This design was run with a modified .lib file in place of the original IHP SG13G2 PDK's. Gate delays, capacitances and power were changed (see the excerpt below), so these are not the results of the original IHP SG13G2. The PDK's .lef, .gds and wire RC files are unchanged.

File: src/rtl/interlaken_latency_probe.sv
`default_nettype none
// ============================================================================
// Module   : interlaken_latency_probe
// Brief    : N-channel trigger-to-reply round-trip latency probe on LBUS.
// Revision : 1.0 - initial release
// ============================================================================
module interlaken_latency_probe #(
    parameter int              NUM_CH  = 9,
    parameter int              CH_W    = 4,
    parameter int              SEQ_W   = 8,
    parameter int              TS_W    = 32,
    parameter longint unsigned TIMEOUT = 65535
) (
    input  logic              lbus_clk,
    input  logic              clk_reset,
    input  logic [NUM_CH-1:0] send_msg,
    output logic              tx_valid,
    input  logic              tx_ready,
    output logic [CH_W-1:0]   tx_ch,
    output logic [SEQ_W-1:0]  tx_seq,
    output logic [TS_W-1:0]   tx_ts,
    input  logic              rx_valid,
    input  logic [CH_W-1:0]   rx_ch,
    input  logic [SEQ_W-1:0]  rx_seq,
    output logic              lat_valid,
    output logic [CH_W-1:0]   lat_ch,
    output logic [TS_W-1:0]   lat_cycles,
    output logic              lat_timeout,
    output logic [NUM_CH-1:0] busy,
    output logic [15:0]       drop_cnt,
    output logic [15:0]       err_cnt
);

    localparam logic [1:0]      ST_IDLE   = 2'd0;
    localparam logic [1:0]      ST_ARMED  = 2'd1;
    localparam logic [1:0]      ST_PEND   = 2'd2;
    localparam logic [TS_W-1:0] C_TIMEOUT = TS_W'(TIMEOUT);
    localparam logic [CH_W-1:0] C_LAST    = CH_W'(NUM_CH - 1);

    logic [TS_W-1:0]   ts_q, ts_d;
    logic [NUM_CH-1:0] send_q;
    logic [1:0]        st_q     [NUM_CH];
    logic [1:0]        st_d     [NUM_CH];
    logic [SEQ_W-1:0]  seq_q    [NUM_CH];
    logic [SEQ_W-1:0]  seq_d    [NUM_CH];
    logic [SEQ_W-1:0]  lseq_q   [NUM_CH];
    logic [SEQ_W-1:0]  lseq_d   [NUM_CH];
    logic [TS_W-1:0]   launch_q [NUM_CH];
    logic [TS_W-1:0]   launch_d [NUM_CH];
    logic [CH_W-1:0]   ptr_q, ptr_d;
    logic              tx_valid_q, tx_valid_d;
    logic [CH_W-1:0]   tx_ch_q, tx_ch_d;
    logic [SEQ_W-1:0]  tx_seq_q, tx_seq_d;
    logic              lat_valid_q, lat_valid_d;
    logic [CH_W-1:0]   lat_ch_q, lat_ch_d;
    logic [TS_W-1:0]   lat_cycles_q, lat_cycles_d;
    logic              lat_timeout_q, lat_timeout_d;
    logic [15:0]       drop_q, drop_d;
    logic [15:0]       err_q, err_d;

    logic              hs;
    logic              hold;
    logic              match;
    logic              found_to;
    logic              found_tx;
    logic              any_drop;
    logic [TS_W-1:0]   match_lat;
    logic [NUM_CH-1:0] rise;
    logic [NUM_CH-1:0] elig;
    logic [NUM_CH-1:0] timed_out;
    logic [NUM_CH-1:0] retire;

    always_comb begin
        ts_d          = ts_q + TS_W'(1);
        st_d          = st_q;
        seq_d         = seq_q;
        lseq_d        = lseq_q;
        launch_d      = launch_q;
        ptr_d         = ptr_q;
        tx_valid_d    = tx_valid_q;
        tx_ch_d       = tx_ch_q;
        tx_seq_d      = tx_seq_q;
        lat_valid_d   = 1'b0;
        lat_ch_d      = '0;
        lat_cycles_d  = '0;
        lat_timeout_d = 1'b0;
        drop_d        = drop_q;
        err_d         = err_q;
        hs            = tx_valid_q & tx_ready;
        hold          = tx_valid_q & ~tx_ready;
        rise          = send_msg & ~send_q;
        match         = 1'b0;
        match_lat     = '0;
        found_to      = 1'b0;
        found_tx      = 1'b0;
        any_drop      = 1'b0;
        elig          = '0;
        timed_out     = '0;
        retire        = '0;

        for (int i = 0; i < NUM_CH; i++) begin
            elig[i]      = (st_q[i] == ST_ARMED) && !(hs && tx_ch_q == CH_W'(i));
            timed_out[i] = (st_q[i] == ST_PEND) && ((ts_q - launch_q[i]) >= C_TIMEOUT);
            if (rx_valid && rx_ch == CH_W'(i) && st_q[i] == ST_PEND && rx_seq == lseq_q[i]) begin
                match     = 1'b1;
                match_lat = ts_q - launch_q[i];
                retire[i] = 1'b1;
            end
        end

        // A returned tag beats every timeout; among timeouts the lowest channel wins.
        if (match) begin
            lat_valid_d  = 1'b1;
            lat_ch_d     = rx_ch;
            lat_cycles_d = match_lat;
        end else begin
            for (int i = 0; i < NUM_CH; i++) begin
                if (!found_to && timed_out[i]) begin
                    found_to      = 1'b1;
                    retire[i]     = 1'b1;
                    lat_valid_d   = 1'b1;
                    lat_ch_d      = CH_W'(i);
                    lat_cycles_d  = C_TIMEOUT;
                    lat_timeout_d = 1'b1;
                end
            end
        end

        if (rx_valid && !match && err_q != 16'hFFFF) begin
            err_d = err_q + 16'd1;
        end

        for (int i = 0; i < NUM_CH; i++) begin
            if (rise[i]) begin
                if (st_q[i] == ST_IDLE) begin
                    st_d[i] = ST_ARMED;
                end else begin
                    any_drop = 1'b1;
                end
            end
            if (retire[i]) begin
                st_d[i] = ST_IDLE;
            end
            if (hs && tx_ch_q == CH_W'(i)) begin
                st_d[i]     = ST_PEND;
                launch_d[i] = ts_q;
                lseq_d[i]   = seq_q[i];
                seq_d[i]    = seq_q[i] + SEQ_W'(1);
            end
        end

        if (any_drop && drop_q != 16'hFFFF) begin
            drop_d = drop_q + 16'd1;
        end

        if (hs) begin
            ptr_d = (tx_ch_q == C_LAST) ? '0 : tx_ch_q + CH_W'(1);
        end

        // Round-robin: first scan from the pointer upward, then wrap to the bottom.
        if (!hold) begin
            tx_valid_d = 1'b0;
            for (int i = 0; i < NUM_CH; i++) begin
                if (!found_tx && elig[i] && CH_W'(i) >= ptr_d) begin
                    found_tx   = 1'b1;
                    tx_valid_d = 1'b1;
                    tx_ch_d    = CH_W'(i);
                    tx_seq_d   = seq_q[i];
                end
            end
            for (int i = 0; i < NUM_CH; i++) begin
                if (!found_tx && elig[i]) begin
                    found_tx   = 1'b1;
                    tx_valid_d = 1'b1;
                    tx_ch_d    = CH_W'(i);
                    tx_seq_d   = seq_q[i];
                end
            end
        end
    end

    always_ff @(posedge lbus_clk) begin
        if (clk_reset) begin
            ts_q          <= '0;
            send_q        <= '0;
            ptr_q         <= '0;
            tx_valid_q    <= 1'b0;
            tx_ch_q       <= '0;
            tx_seq_q      <= '0;
            lat_valid_q   <= 1'b0;
            lat_ch_q      <= '0;
            lat_cycles_q  <= '0;
            lat_timeout_q <= 1'b0;
            drop_q        <= '0;
            err_q         <= '0;
            for (int i = 0; i < NUM_CH; i++) begin
                st_q[i]     <= ST_IDLE;
                seq_q[i]    <= '0;
                lseq_q[i]   <= '0;
                launch_q[i] <= '0;
            end
        end else begin
            ts_q          <= ts_d;
            send_q        <= send_msg;
            ptr_q         <= ptr_d;
            tx_valid_q    <= tx_valid_d;
            tx_ch_q       <= tx_ch_d;
            tx_seq_q      <= tx_seq_d;
            lat_valid_q   <= lat_valid_d;
            lat_ch_q      <= lat_ch_d;
            lat_cycles_q  <= lat_cycles_d;
            lat_timeout_q <= lat_timeout_d;
            drop_q        <= drop_d;
            err_q         <= err_d;
            st_q          <= st_d;
            seq_q         <= seq_d;
            lseq_q        <= lseq_d;
            launch_q      <= launch_d;
        end
    end

    generate
        for (genvar g = 0; g < NUM_CH; g++) begin : g_busy
            assign busy[g] = (st_q[g] != ST_IDLE);
        end
    endgenerate

    assign tx_valid    = tx_valid_q;
    assign tx_ch       = tx_ch_q;
    assign tx_seq      = tx_seq_q;
    assign tx_ts       = ts_q;
    assign lat_valid   = lat_valid_q;
    assign lat_ch      = lat_ch_q;
    assign lat_cycles  = lat_cycles_q;
    assign lat_timeout = lat_timeout_q;
    assign drop_cnt    = drop_q;
    assign err_cnt     = err_q;

endmodule
`default_nettype wire

File: config.mk
export PLATFORM = ihp-sg13g2
export DESIGN_NAME = interlaken_latency_probe
export DESIGN_NICKNAME = d
export VERILOG_FILES = /design/src/rtl/interlaken_latency_probe.sv
export SDC_FILE = /design/constraint.sdc
export NUM_CORES = 2
export LEC_CHECK = 0
export BUFFER_PORTS_ARGS = -buffer_cell sg13g2_buf_2
export CORE_ASPECT_RATIO = 0.5
export CORE_MARGIN = 18
export CORE_UTILIZATION = 40
export CTS_BUF_LIST = sg13g2_buf_8
export CTS_CLUSTER_DIAMETER = 150
export DETAILED_ROUTE_END_ITERATION = 12
export LIB_FILES = /design/modified/sg13g2_stdcell_typ_1p20V_25C.lib
export PLACE_DENSITY = 0.6
export SLEW_MARGIN = 20
export SYNTH_ARGS = -nofsm -noshare
export SYNTH_HDL_FRONTEND = slang
export SYNTH_SLANG_ARGS = --single-unit
export TNS_END_PERCENT = 30
File: constraint.sdc
create_clock -name lbus_clk -period 2 [get_ports lbus_clk]
set_input_delay 0.1 -clock lbus_clk [delete_from_list [all_inputs] [get_ports lbus_clk]]
set_output_delay 0.1 -clock lbus_clk [all_outputs]
set_load 0.02 [all_outputs]
File: ihp-sg13g2_excerpts/config.mk
# Some lines of ihp-sg13g2/config.mk
# The design's config.mk overrides what is set with ?=.
export DONT_USE_CELLS += \
sg13g2_lgcp_1 \
sg13g2_sighold \
sg13g2_slgcp_1 \
sg13g2_dfrbp_2
export IO_PLACER_V ?= Metal2
export IO_PLACER_H ?= Metal3
export MIN_ROUTING_LAYER    ?= Metal2
export MAX_ROUTING_LAYER    ?= Metal5
File: ihp-sg13g2_excerpts/tech.lef
# Some lines of ihp-sg13g2/lef/sg13g2_tech.lef
LAYER Metal1
  TYPE ROUTING ;
  DIRECTION HORIZONTAL ;
  PITCH 0.42 ;
  WIDTH 0.16 ;
END Metal1
LAYER Metal2
  TYPE ROUTING ;
  DIRECTION VERTICAL ;
  PITCH 0.48 ;
  WIDTH 0.20 ;
END Metal2
LAYER Metal3
  TYPE ROUTING ;
  DIRECTION HORIZONTAL ;
  PITCH 0.42 ;
  WIDTH 0.20 ;
END Metal3
LAYER Metal4
  TYPE ROUTING ;
  DIRECTION VERTICAL ;
  PITCH 0.48 ;
  WIDTH 0.20 ;
END Metal4
LAYER Metal5
  TYPE ROUTING ;
  DIRECTION HORIZONTAL ;
  PITCH 0.42 ;
  WIDTH 0.20 ;
END Metal5
# Some lines of ihp-sg13g2/lef/sg13g2_stdcell.lef
SITE CoreSite
  CLASS CORE ;
  SIZE 0.48 BY 3.78 ;
END CoreSite
File: ihp-sg13g2_excerpts/setRC.tcl
# Some lines of ihp-sg13g2/setRC.tcl
# Resistance in kohm and capacitance in pF, per um of wire. Final timing uses extracted values instead.
set_layer_rc -layer Metal2 -resistance 2.53519E-03 -capacitance 1.69121E-04
set_layer_rc -layer Metal3 -resistance 1.54329E-03 -capacitance 1.82832E-04
set_layer_rc -layer Metal4 -resistance 6.31424E-04 -capacitance 1.66454E-04
set_layer_rc -layer Metal5 -resistance 6.84051E-04 -capacitance 8.57431E-05
set_wire_rc -signal -resistance 2.07259E-03 -capacitance 1.73072E-04
set_wire_rc -clock -resistance 2.48603E-03 -capacitance 1.44812E-04
File: ihp-sg13g2_excerpts/modified/cells.lib
/* modified .lib: these are not the original PDK's values */
/* Excerpt of the modified library that the flow read. Cells: for some kinds of gate, the type with
   the most instances after synthesis. Some cells of the worst setup path after layout are included.
   Delay tables are given for some arcs of that path, cut to the rows and columns near its slews and
   loads. Of an arc's conditions, only those that set its delay on the path are kept. Further tables
   are examples, with their first few index points only. Everything else is left out. */
/* /design/modified/sg13g2_stdcell_typ_1p20V_25C.lib (modified) */
library (sg13g2_stdcell_typ_1p20V_25C) {
  delay_model : table_lookup;
  capacitive_load_unit (1,pf);
  leakage_power_unit : "1pW";
  time_unit : "1ns";
  voltage_unit : "1V";
  nom_voltage : 1.2;
  power_lut_template (POWER_7x7ds1) {
    variable_1 : input_transition_time;
    variable_2 : total_output_net_capacitance;
  }
  lu_table_template (TIMING_DELAY_7x7ds1) {
    variable_1 : input_net_transition;
    variable_2 : total_output_net_capacitance;
  }
  power_lut_template (passive_POWER_7x1ds1) {
    variable_1 : input_transition_time;
  }
  cell (sg13g2_a21o_2) {
    area : 14.5152;
    pin (X) {
      direction : "output";
      function : "((A1*A2)+B1)";
      max_capacitance : 0.6;
      timing () {
        related_pin : "A2";
        timing_sense : positive_unate;
        timing_type : combinational;
        when : "!B1";
        cell_rise (TIMING_DELAY_7x7ds1) {
          index_1 ("0.0186, 0.0966");
          index_2 ("0.001, 0.0468");
          values ( \
            "0.0684568, 0.127236", \
            "0.0943586, 0.153593" \
          );
        }
      }
    }
    pin (A1) {
      direction : "input";
      capacitance : 0.00315962;
    }
    pin (A2) {
      direction : "input";
      capacitance : 0.00315269;
    }
    pin (B1) {
      direction : "input";
      capacitance : 0.0029959;
    }
  }
  cell (sg13g2_a21oi_1) {
    area : 9.072;
    cell_leakage_power : 87.0025;
    pin (Y) {
      direction : "output";
      function : "!((A1*A2)+B1)";
      max_capacitance : 0.3;
      internal_power () {
        related_pin : "B1";
        rise_power (POWER_7x7ds1) {
          index_1 ("0.0186, 0.0966");
          index_2 ("0.001, 0.0234");
          values ( \
            "0.00110239, 0.00132234", \
            "0.00107317, 0.00120001" \
          );
        }
      }
    }
    pin (A1) {
      direction : "input";
      capacitance : 0.00328517;
    }
    pin (A2) {
      direction : "input";
      capacitance : 0.00332394;
    }
    pin (B1) {
      direction : "input";
      capacitance : 0.00313734;
    }
  }
  cell (sg13g2_and2_1) {
    area : 9.072;
    cell_leakage_power : 125.225;
    pin (X) {
      direction : "output";
      function : "(A*B)";
      max_capacitance : 0.3;
    }
    pin (A) {
      direction : "input";
      capacitance : 0.00366129;
    }
    pin (B) {
      direction : "input";
      capacitance : 0.00365201;
    }
  }
  cell (sg13g2_and3_1) {
    area : 12.7008;
    pin (X) {
      direction : "output";
      function : "(A*B*C)";
      max_capacitance : 0.3;
      timing () {
        related_pin : "C";
        timing_sense : positive_unate;
        timing_type : combinational;
        cell_fall (TIMING_DELAY_7x7ds1) {
          index_1 ("0.0186, 0.0966");
          index_2 ("0.001, 0.0234, 0.039");
          values ( \
            "0.0470049, 0.0869094, 0.110954", \
            "0.0731666, 0.11356, 0.137697" \
          );
        }
      }
    }
    pin (A) {
      direction : "input";
      capacitance : 0.00365144;
    }
    pin (B) {
      direction : "input";
      capacitance : 0.00362075;
    }
    pin (C) {
      direction : "input";
      capacitance : 0.00363237;
    }
  }
  cell (sg13g2_buf_1) {
    area : 7.2576;
    cell_leakage_power : 73.9124;
    pin (X) {
      direction : "output";
      function : "A";
      max_capacitance : 0.3;
    }
    pin (A) {
      direction : "input";
      capacitance : 0.00276134;
    }
  }
  cell (sg13g2_buf_4) {
    area : 14.5152;
    pin (X) {
      direction : "output";
      function : "A";
      max_capacitance : 1.2;
      timing () {
        related_pin : "A";
        timing_sense : positive_unate;
        timing_type : combinational;
        cell_fall (TIMING_DELAY_7x7ds1) {
          index_1 ("0.0966, 0.174, 0.3294");
          index_2 ("0.001, 0.0936");
          values ( \
            "0.0688931, 0.113888", \
            "0.0859222, 0.132356", \
            "0.110154, 0.159931" \
          );
        }
      }
    }
    pin (A) {
      direction : "input";
      capacitance : 0.00451662;
    }
  }
  cell (sg13g2_dfrbpq_1) {
    area : 48.9888;
    cell_leakage_power : 433.939;
    pin (Q) {
      direction : "output";
      function : "IQ";
      max_capacitance : 0.3;
      timing () {
        related_pin : "CLK";
        timing_sense : non_unate;
        timing_type : rising_edge;
        cell_rise (TIMING_DELAY_7x7ds1) {
          index_1 ("0.0186, 0.0966");
          index_2 ("0.001, 0.0234, 0.039");
          values ( \
            "0.0812822, 0.115209, 0.137733", \
            "0.100819, 0.135045, 0.15763" \
          );
        }
      }
    }
    pin (CLK) {
      direction : "input";
      capacitance : 0.00357289;
      internal_power () {
        rise_power (passive_POWER_7x1ds1) {
          index_1 ("0.0186, 0.0966");
          values ( \
            "0.00640714, 0.00618309" \
          );
        }
      }
    }
    pin (D) {
      direction : "input";
      capacitance : 0.00183131;
    }
    pin (RESET_B) {
      direction : "input";
      capacitance : 0.00656179;
    }
    ff (IQ,IQN) {
      clear : "RESET_B'";
      clocked_on : "CLK";
      next_state : "D";
    }
  }
  cell (sg13g2_inv_1) {
    area : 5.4432;
    cell_leakage_power : 76.8639;
    pin (Y) {
      direction : "output";
      function : "!(A)";
      max_capacitance : 0.3;
      timing () {
        related_pin : "A";
        timing_sense : negative_unate;
        timing_type : combinational;
        cell_rise (TIMING_DELAY_7x7ds1) {
          index_1 ("0.0186, 0.0966");
          index_2 ("0.001, 0.0234, 0.039");
          values ( \
            "0.0102824, 0.0424484, 0.0640685", \
            "0.0199167, 0.0636895, 0.086171" \
          );
        }
      }
    }
    pin (A) {
      direction : "input";
      capacitance : 0.00401443;
    }
  }
  cell (sg13g2_mux2_1) {
    area : 18.144;
    cell_leakage_power : 256.193;
    pin (X) {
      direction : "output";
      function : "(!S*A0)+(S*A1)";
      max_capacitance : 0.3;
      timing () {
        related_pin : "A0";
        timing_sense : positive_unate;
        timing_type : combinational;
        cell_rise (TIMING_DELAY_7x7ds1) {
          index_1 ("0.0186, 0.0966");
          index_2 ("0.001, 0.0234, 0.039");
          values ( \
            "0.0451022, 0.0854183, 0.11076", \
            "0.0653764, 0.105882, 0.131279" \
          );
        }
      }
    }
    pin (A0) {
      direction : "input";
      capacitance : 0.00272494;
    }
    pin (A1) {
      direction : "input";
      capacitance : 0.00282692;
    }
    pin (S) {
      direction : "input";
      capacitance : 0.0049493;
    }
  }
  cell (sg13g2_nand2_1) {
    area : 7.2576;
    cell_leakage_power : 48.7474;
    pin (Y) {
      direction : "output";
      function : "!(A*B)";
      max_capacitance : 0.3;
      internal_power () {
        related_pin : "B";
        rise_power (POWER_7x7ds1) {
          index_1 ("0.0186, 0.0966");
          index_2 ("0.001, 0.0234, 0.039");
          values ( \
            "0.00147698, 0.00158869, 0.00157", \
            "0.00136147, 0.00148561, 0.00148955" \
          );
        }
      }
    }
    pin (A) {
      direction : "input";
      capacitance : 0.00352083;
    }
    pin (B) {
      direction : "input";
      capacitance : 0.00363331;
    }
  }
  cell (sg13g2_nand2b_2) {
    area : 14.5152;
    pin (Y) {
      direction : "output";
      function : "!(!A_N*B)";
      max_capacitance : 0.6;
      timing () {
        related_pin : "B";
        timing_sense : negative_unate;
        timing_type : combinational;
        cell_fall (TIMING_DELAY_7x7ds1) {
          index_1 ("0.0186, 0.0966, 0.174");
          index_2 ("0.001, 0.0468");
          values ( \
            "0.0208973, 0.098113", \
            "0.0368968, 0.129486", \
            "0.045785, 0.156754" \
          );
        }
      }
    }
    pin (A_N) {
      direction : "input";
      capacitance : 0.00268361;
    }
    pin (B) {
      direction : "input";
      capacitance : 0.00685111;
    }
  }
  cell (sg13g2_nor2_1) {
    area : 7.2576;
    cell_leakage_power : 66.3388;
    pin (Y) {
      direction : "output";
      function : "!(A+B)";
      max_capacitance : 0.3;
    }
    pin (A) {
      direction : "input";
      capacitance : 0.00319271;
    }
    pin (B) {
      direction : "input";
      capacitance : 0.00306501;
    }
  }
  cell (sg13g2_nor4_2) {
    area : 21.7728;
    pin (Y) {
      direction : "output";
      function : "!(A+B+C+D)";
      max_capacitance : 0.6;
      timing () {
        related_pin : "B";
        timing_sense : negative_unate;
        timing_type : combinational;
        cell_rise (TIMING_DELAY_7x7ds1) {
          index_1 ("0.0186, 0.0966");
          index_2 ("0.001, 0.0468");
          values ( \
            "0.0563931, 0.202041", \
            "0.0698392, 0.216191" \
          );
        }
      }
    }
    pin (A) {
      direction : "input";
      capacitance : 0.00604682;
    }
    pin (B) {
      direction : "input";
      capacitance : 0.00600302;
    }
    pin (C) {
      direction : "input";
      capacitance : 0.00595566;
    }
    pin (D) {
      direction : "input";
      capacitance : 0.00581067;
    }
  }
  cell (sg13g2_o21ai_1) {
    area : 9.072;
    cell_leakage_power : 96.2464;
    pin (Y) {
      direction : "output";
      function : "!((A1+A2)*B1)";
      max_capacitance : 0.3;
      timing () {
        related_pin : "A1";
        timing_sense : negative_unate;
        timing_type : combinational;
        cell_rise (TIMING_DELAY_7x7ds1) {
          index_1 ("0.0186, 0.0966, 0.174");
          index_2 ("0.0234, 0.039, 0.0648");
          values ( \
            "0.122995, 0.182041, 0.27941", \
            "0.140818, 0.20002, 0.297526", \
            "0.156071, 0.215489, 0.313111" \
          );
        }
      }
    }
    pin (A1) {
      direction : "input";
      capacitance : 0.00498989;
    }
    pin (A2) {
      direction : "input";
      capacitance : 0.00494409;
    }
    pin (B1) {
      direction : "input";
      capacitance : 0.00475025;
    }
  }
  cell (sg13g2_or2_1) {
    area : 9.072;
    cell_leakage_power : 111.448;
    pin (X) {
      direction : "output";
      function : "(A+B)";
      max_capacitance : 0.3;
      timing () {
        related_pin : "A";
        timing_sense : positive_unate;
        timing_type : combinational;
        cell_rise (TIMING_DELAY_7x7ds1) {
          index_1 ("0.0186, 0.0966");
          index_2 ("0.001, 0.0234");
          values ( \
            "0.0417114, 0.0905323", \
            "0.0692125, 0.118421" \
          );
        }
      }
    }
    pin (A) {
      direction : "input";
      capacitance : 0.00338219;
    }
    pin (B) {
      direction : "input";
      capacitance : 0.00314705;
    }
  }
  cell (sg13g2_tiehi) {
    area : 7.2576;
    cell_leakage_power : 74.9053;
    pin (L_HI) {
      direction : "output";
      function : "1";
    }
  }
  cell (sg13g2_xnor2_1) {
    area : 14.5152;
    cell_leakage_power : 231.773;
    pin (Y) {
      direction : "output";
      function : "!(A^B)";
      max_capacitance : 0.3;
      timing () {
        related_pin : "A";
        timing_sense : non_unate;
        timing_type : combinational;
        cell_fall (TIMING_DELAY_7x7ds1) {
          index_1 ("0.0186, 0.0966");
          index_2 ("0.001, 0.0234, 0.039");
          values ( \
            "0.0300357, 0.0890971, 0.129189", \
            "0.047837, 0.11193, 0.15239" \
          );
        }
      }
    }
    pin (A) {
      direction : "input";
      capacitance : 0.00556557;
    }
    pin (B) {
      direction : "input";
      capacitance : 0.00503743;
    }
  }
}
# results with the modified .lib
## Use of the excerpt's cells after synthesis

Instances and area:

| cell | number | area (um2) |
|---|---|---|
| nand2_1 | 1,163 | 8,440.6 |
| a21oi_1 | 703 | 6,377.6 |
| buf_1 | 613 | 4,448.9 |
| nor2_1 | 581 | 4,216.7 |
| dfrbpq_1 | 578 | 28,315.5 |
| xnor2_1 | 395 | 5,733.5 |
| o21ai_1 | 347 | 3,148.0 |
| inv_1 | 220 | 1,197.5 |
| and2_1 | 105 | 952.6 |
| mux2_1 | 88 | 1,596.7 |
| or2_1 | 69 | 626.0 |
| and3_1 | 53 | 673.1 |
| buf_4 | 42 | 609.6 |
| nand2b_2 | 8 | 116.1 |
| nor4_2 | 7 | 152.4 |
| a21o_2 | 1 | 14.5 |
| tiehi | 1 | 7.3 |
| types not in the excerpt (25) | 1,975 | 21,698.2 |
| total | 6,949 | 88,324.8 |

## Cell delays on the worst setup path of the routed design

With extracted wires. A load is pins plus wire; the timer also models wire resistance, so a delay can differ from the table's value at that load.

| launch | value |
|---|---|
| path type | flip-flop to flip-flop |
| launch clock arrival | 0.2797 ns |

Arcs:

| cell | pins | transitions | wire delay to the input (ns) | input transition (ns) | output load (pF) | arc delay (ns) |
|---|---|---|---|---|---|---|
| dfrbpq_1 | CLK->Q | rise->rise | 0.0000 | 0.0256 | 0.0220 | 0.1146 |
| buf_8 | A->X | rise->rise | 0.0002 | 0.0501 | 0.0385 | 0.0591 |
| buf_1 | A->X | rise->rise | 0.0003 | 0.0225 | 0.0200 | 0.0738 |
| xnor2_1 | A->Y | rise->fall | 0.0002 | 0.0612 | 0.0078 | 0.0585 |
| and3_1 | C->X | fall->fall | 0.0000 | 0.0409 | 0.0039 | 0.0597 |
| a221oi_1 | B1->Y | fall->rise | 0.0000 | 0.0169 | 0.0073 | 0.1151 |
| buf_2 | A->X | rise->rise | 0.0001 | 0.1189 | 0.0146 | 0.0840 |
| a21o_2 | A2->X | rise->rise | 0.0001 | 0.0300 | 0.0085 | 0.0818 |
| buf_1 | A->X | rise->rise | 0.0001 | 0.0271 | 0.0049 | 0.0447 |
| nand4_1 | B->Y | rise->fall | 0.0000 | 0.0204 | 0.0108 | 0.1135 |
| buf_4 | A->X | fall->fall | 0.0002 | 0.1138 | 0.0679 | 0.1027 |
| a221oi_1 | B2->Y | fall->rise | 0.0054 | 0.0487 | 0.0319 | 0.2987 |
| [5 not listed] | - | - | - | - | - | - |
| nor4_2 | B->Y | fall->rise | 0.0001 | 0.0424 | 0.0046 | 0.0719 |
| nand4_1 | B->Y | rise->fall | 0.0000 | 0.0576 | 0.0077 | 0.1053 |
| o21ai_1 | A2->Y | fall->rise | 0.0001 | 0.0924 | 0.0040 | 0.0594 |
| buf_2 | A->X | rise->rise | 0.0000 | 0.0462 | 0.0359 | 0.0839 |
| and3_2 | C->X | rise->rise | 0.0019 | 0.0568 | 0.0111 | 0.1084 |
| nand2b_2 | B->Y | rise->fall | 0.0001 | 0.0332 | 0.0126 | 0.0441 |
| o21ai_1 | A1->Y | fall->rise | 0.0002 | 0.0390 | 0.0341 | 0.1672 |
| buf_8 | A->X | rise->rise | 0.0019 | 0.1968 | 0.0729 | 0.1037 |
| buf_1 | A->X | rise->rise | 0.0025 | 0.0378 | 0.0131 | 0.0645 |
| buf_8 | A->X | rise->rise | 0.0001 | 0.0426 | 0.0128 | 0.0498 |
| buf_8 | A->X | rise->rise | 0.0002 | 0.0145 | 0.0318 | 0.0454 |
| a21oi_1 | A1->Y | rise->fall | 0.0004 | 0.0194 | 0.0026 | 0.0353 |

| at the end point | value |
|---|---|
| arrival time | 2.9247 ns |
| required time | 2.2321 ns |
| path slack | -0.6926 ns |

# results with the modified .lib
==> results.json <==
{
  "status": "finished, violations left",
  "violations": "max-fanout violations, negative setup slack",
  "yosys.cell_count.top_type": "nand2_1",
  "crit_path_end_kind": "flip-flop",
  "post-route-util_pct": 49.0,
  "hold_viol": 0,
  "rsz0062_at_grt": "yes",
  "htreeDepth": 4,
  "post-route-drc-count": 0,
  "n_tap_cell": 0,
  "path_common_cell": "buf_8",
  "viasPerCell": 5.92,
  "numCtsBuffers": 90,
  "final_layout_size_suffix_gt1_share_pct": 7.68,
  "dpl_cell_area_mm2": 0.104,
  "port_buffers": 148,
  "worst_hold_slack_ps": 165,
  "firstDrtPassIters": 6,
  "clk_pin_slew_ps": 30,
  "slowest_delay_ps": 300,
  "start_util_pct": 40.4,
  "clkSinkCount": 578,
  "drt_iter0_drc": 3367,
  "row_count": 87,
  "hold_depth": 5,
  "cts.path.max_buffers": 3,
  "arrival_ps": 2920,
  "synth_top_cell_by_area": "dfrbpq_1",
  "antenna_found_initial": 1,
  "vias": 53600,
  "start_kind": "flip-flop",
  "report.final.slew_viol_count": 0,
  "ant_nets": 0,
  "p_leak_nw": 8810,
  "metal3WireLength_mm": 141,
  "finalSetupViolCount": 40,
  "period_needed_ps": 2690,
  "detail_route.wl_per_cell_um": 30.1,
  "synth_top_area_share_pct": 32.1,
  "ys_ff_latch": 578,
  "hpwl_mm": 227,
  "top_layer_used": "Metal5",
  "grt_overflow": 0,
  "synth_commonest_cells": "nand2_1, a21oi_1, buf_1",
  "wl_metal4_mm": 11.8,
  "fin_crit_sh_pct": 135,
  "grt_pass1_vias": 53300,
  "tightest_slew_ps": 486,
  "fin_area_mm2": 0.107,
  "core_mm2": 0.218,
  "wl_metal2_mm": 117,
  "die-height_um": 368,
  "final_nets": 9081,
  "maxCapViolCount": 0,
  "hold_path_class": "in2reg",
  "cts_tree": "built",
  "grt_max_degree": 17,
  "io_pins": 149,
  "cellPowerDensity_mw_per_mm2": 159,
  "synth_area_mm2": 0.0883,
  "synth_seq_area_share_pct": 32.1,
  "reg2reg_to": "lat_cycles[1]",
  "grt_pass1_wl_mm": 393,
  "yosys_warnings": 1,
  "whs_endpoint": "st_q[1]",
  "root_buffer": "buf_8",
  "synth_cell_types": 42,
  "clk_latency_ps": 300,
  "synth_area_leaders": "dfrbpq_1, nand2_1, a21oi_1",
  "worst_clock_skew_ps": 21.4,
  "required_ps": 2230,
  "maxSlewHeadroom_pct": 80.6,
  "r2r_slack_ps": -690,
  "track_usage_pct": 13.2,
  "die_x_um": 701,
  "r2r_start": "tx_ts[6]",
  "fmax_mhz": 371,
  "hold_path_startpoint": "rx_ch[3]",
  "finalWorstSetupSlack_ps": -693,
  "synthCells": 6949,
  "dieArea_mm2": 0.258,
  "r2r_cells": 28,
  "synth_flop_cell": "dfrbpq_1",
  "gp_congestion": 0.585,
  "syn_area_per_cell_um2": 12.7,
  "path_class": "reg2reg",
  "multi_input_area_mm2": 0.0527,
  "drv_fanout": 2,
  "regArea_mm2": 0.0283,
  "peakVddDrop_v": 0.0159,
  "critPathSlowestCell": "a221oi_1",
  "fillers": 13600,
  "wirelength_mm": 272,
  "crit_fanout": 7,
  "areaGrowthSynthToFinish_pct": 21.1
}
layer usage:
layer | GRT usage (%) | vias up
Metal4 | 0.279 | 70
Metal2 | 26.9 | 24700
Metal1 | - | 27200
Metal3 | 25.2 | 1609
Metal5 | 0.362 | -
worst max-delay path by stage:
stage	from	to	depth (start not counted)
4_1_cts	tx_ts[5]	lat_cycles[14]	25
2_1_floorplan	tx_ts[7]	lat_cycles[10]	22
3_3_place_gp	tx_ts[6]	lat_cycles[3]	25
3_5_place_dp	tx_ts[5]	lat_cycles[3]	24
6_report	tx_ts[6]	lat_cycles[1]	28
5_1_grt	tx_ts[5]	lat_cycles[2]	27
cell usage in the layout (no fill, tap or decap), types with 33 or more instances in the layout:
master,netlist,final
nand3_1,217,217
nor3_1,172,165
o21ai_1,347,347
buf_2,95,377
or2_1,69,68
and2_1,105,105
xor2_1,207,207
a21oi_2,17,33
nand2b_1,276,276
nand4_1,110,110
mux2_1,88,88
inv_1,220,220
nor2_1,581,579
nor2b_1,287,286
and3_1,53,53
dfrbpq_1,578,575
tiehi,1,578
buf_4,42,80
buf_1,613,1680
xnor2_1,395,395
a21oi_1,703,687
a22oi_1,102,102
nor4_1,88,84
buf_8,11,146
a21o_1,108,106
nand2_1,1163,1160
a221oi_1,154,154
through the flow:
step / std cells / total power [mW] / worst slack [ps] / setup TNS (ps)
floorplan: 7526 / 10.4 / 50.9 / 0
global placement: 8916 / 11.1 / -640 / -18480
detailed placement: 8916 / 11.1 / -697 / -20050
CTS: 9049 / 17.0 / -703 / -18550
global route: 9062 / 17.7 / -817 / -25400
finish: 9063 / 17.0 / -693 / -18180
cells by family after synthesis:
| group | Yosys count | share of synthesized area (%) |
|---|---|---|
| AOI/OAI and AO/OA | 1432 | 16.4 |
| xor gates and xnor gates | 602 | 9.89 |
| buffers and inverters | 985 | 8.47 |
| DFF | 578 | 32.1 |
| muxes | 88 | 1.81 |
| other | 1 | 0.00822 |
| and+or+nand+nor | 3263 | 31.3 |
sequential cells by signal, summed over array words and instances (netlist names):
register     cells
launch_q       288
lseq_q          72
seq_q           72
lat_cycles      32
tx_ts           32
st_q            18
drop_cnt        16
err_cnt         16
send_q           9
tx_seq           8
lat_ch           4
ptr_q            4
tx_ch            4
lat_timeout      1
lat_valid        1
tx_valid         1
worst max-delay path, delay by kind of cell (launching register included):
family                    cells  cell delay (ps)
and+or+nand+nor               8              710
xor gates and xnor gates      1               60
buffers and inverters        12              920
AOI/OAI and AO/OA             7              810
DFF                           1              110
timing repair:
| item | in CTS | in global routing |
|---|---|---|
| endpoints found under the hold margin | 37 | 0 |
| endpoints found under the setup margin | 51 | 64 |
| gates cloned | 0 | 0 |
| setup buffers | 21 | 18 |
| gates resized for setup | 45 | 44 |
| pin swaps | 44 | 39 |
| hold buffers | 14 | 0 |
cell type report:
type                            instances  share of cell area (%)
Timing Repair Buffer                 2201                    17.0
Antenna cell                            1                 0.00509
Inverter                              222                    1.13
Clock inverter                          1                  0.0102
Tie cell                              578                    3.92
Multi-Input combinational cell       5385                    49.3
Clock buffer                           97                    2.14
Sequential cell                       578                    26.5
where the power goes:
group / internal [mW] / switching (mW) / total, mW
clock: 1.98 / 3.84 / 5.83
combinational: 0.458 / 1.43 / 1.89
sequential: 9.18 / 0.0829 / 9.26
(Power assumes the default switching activity.)
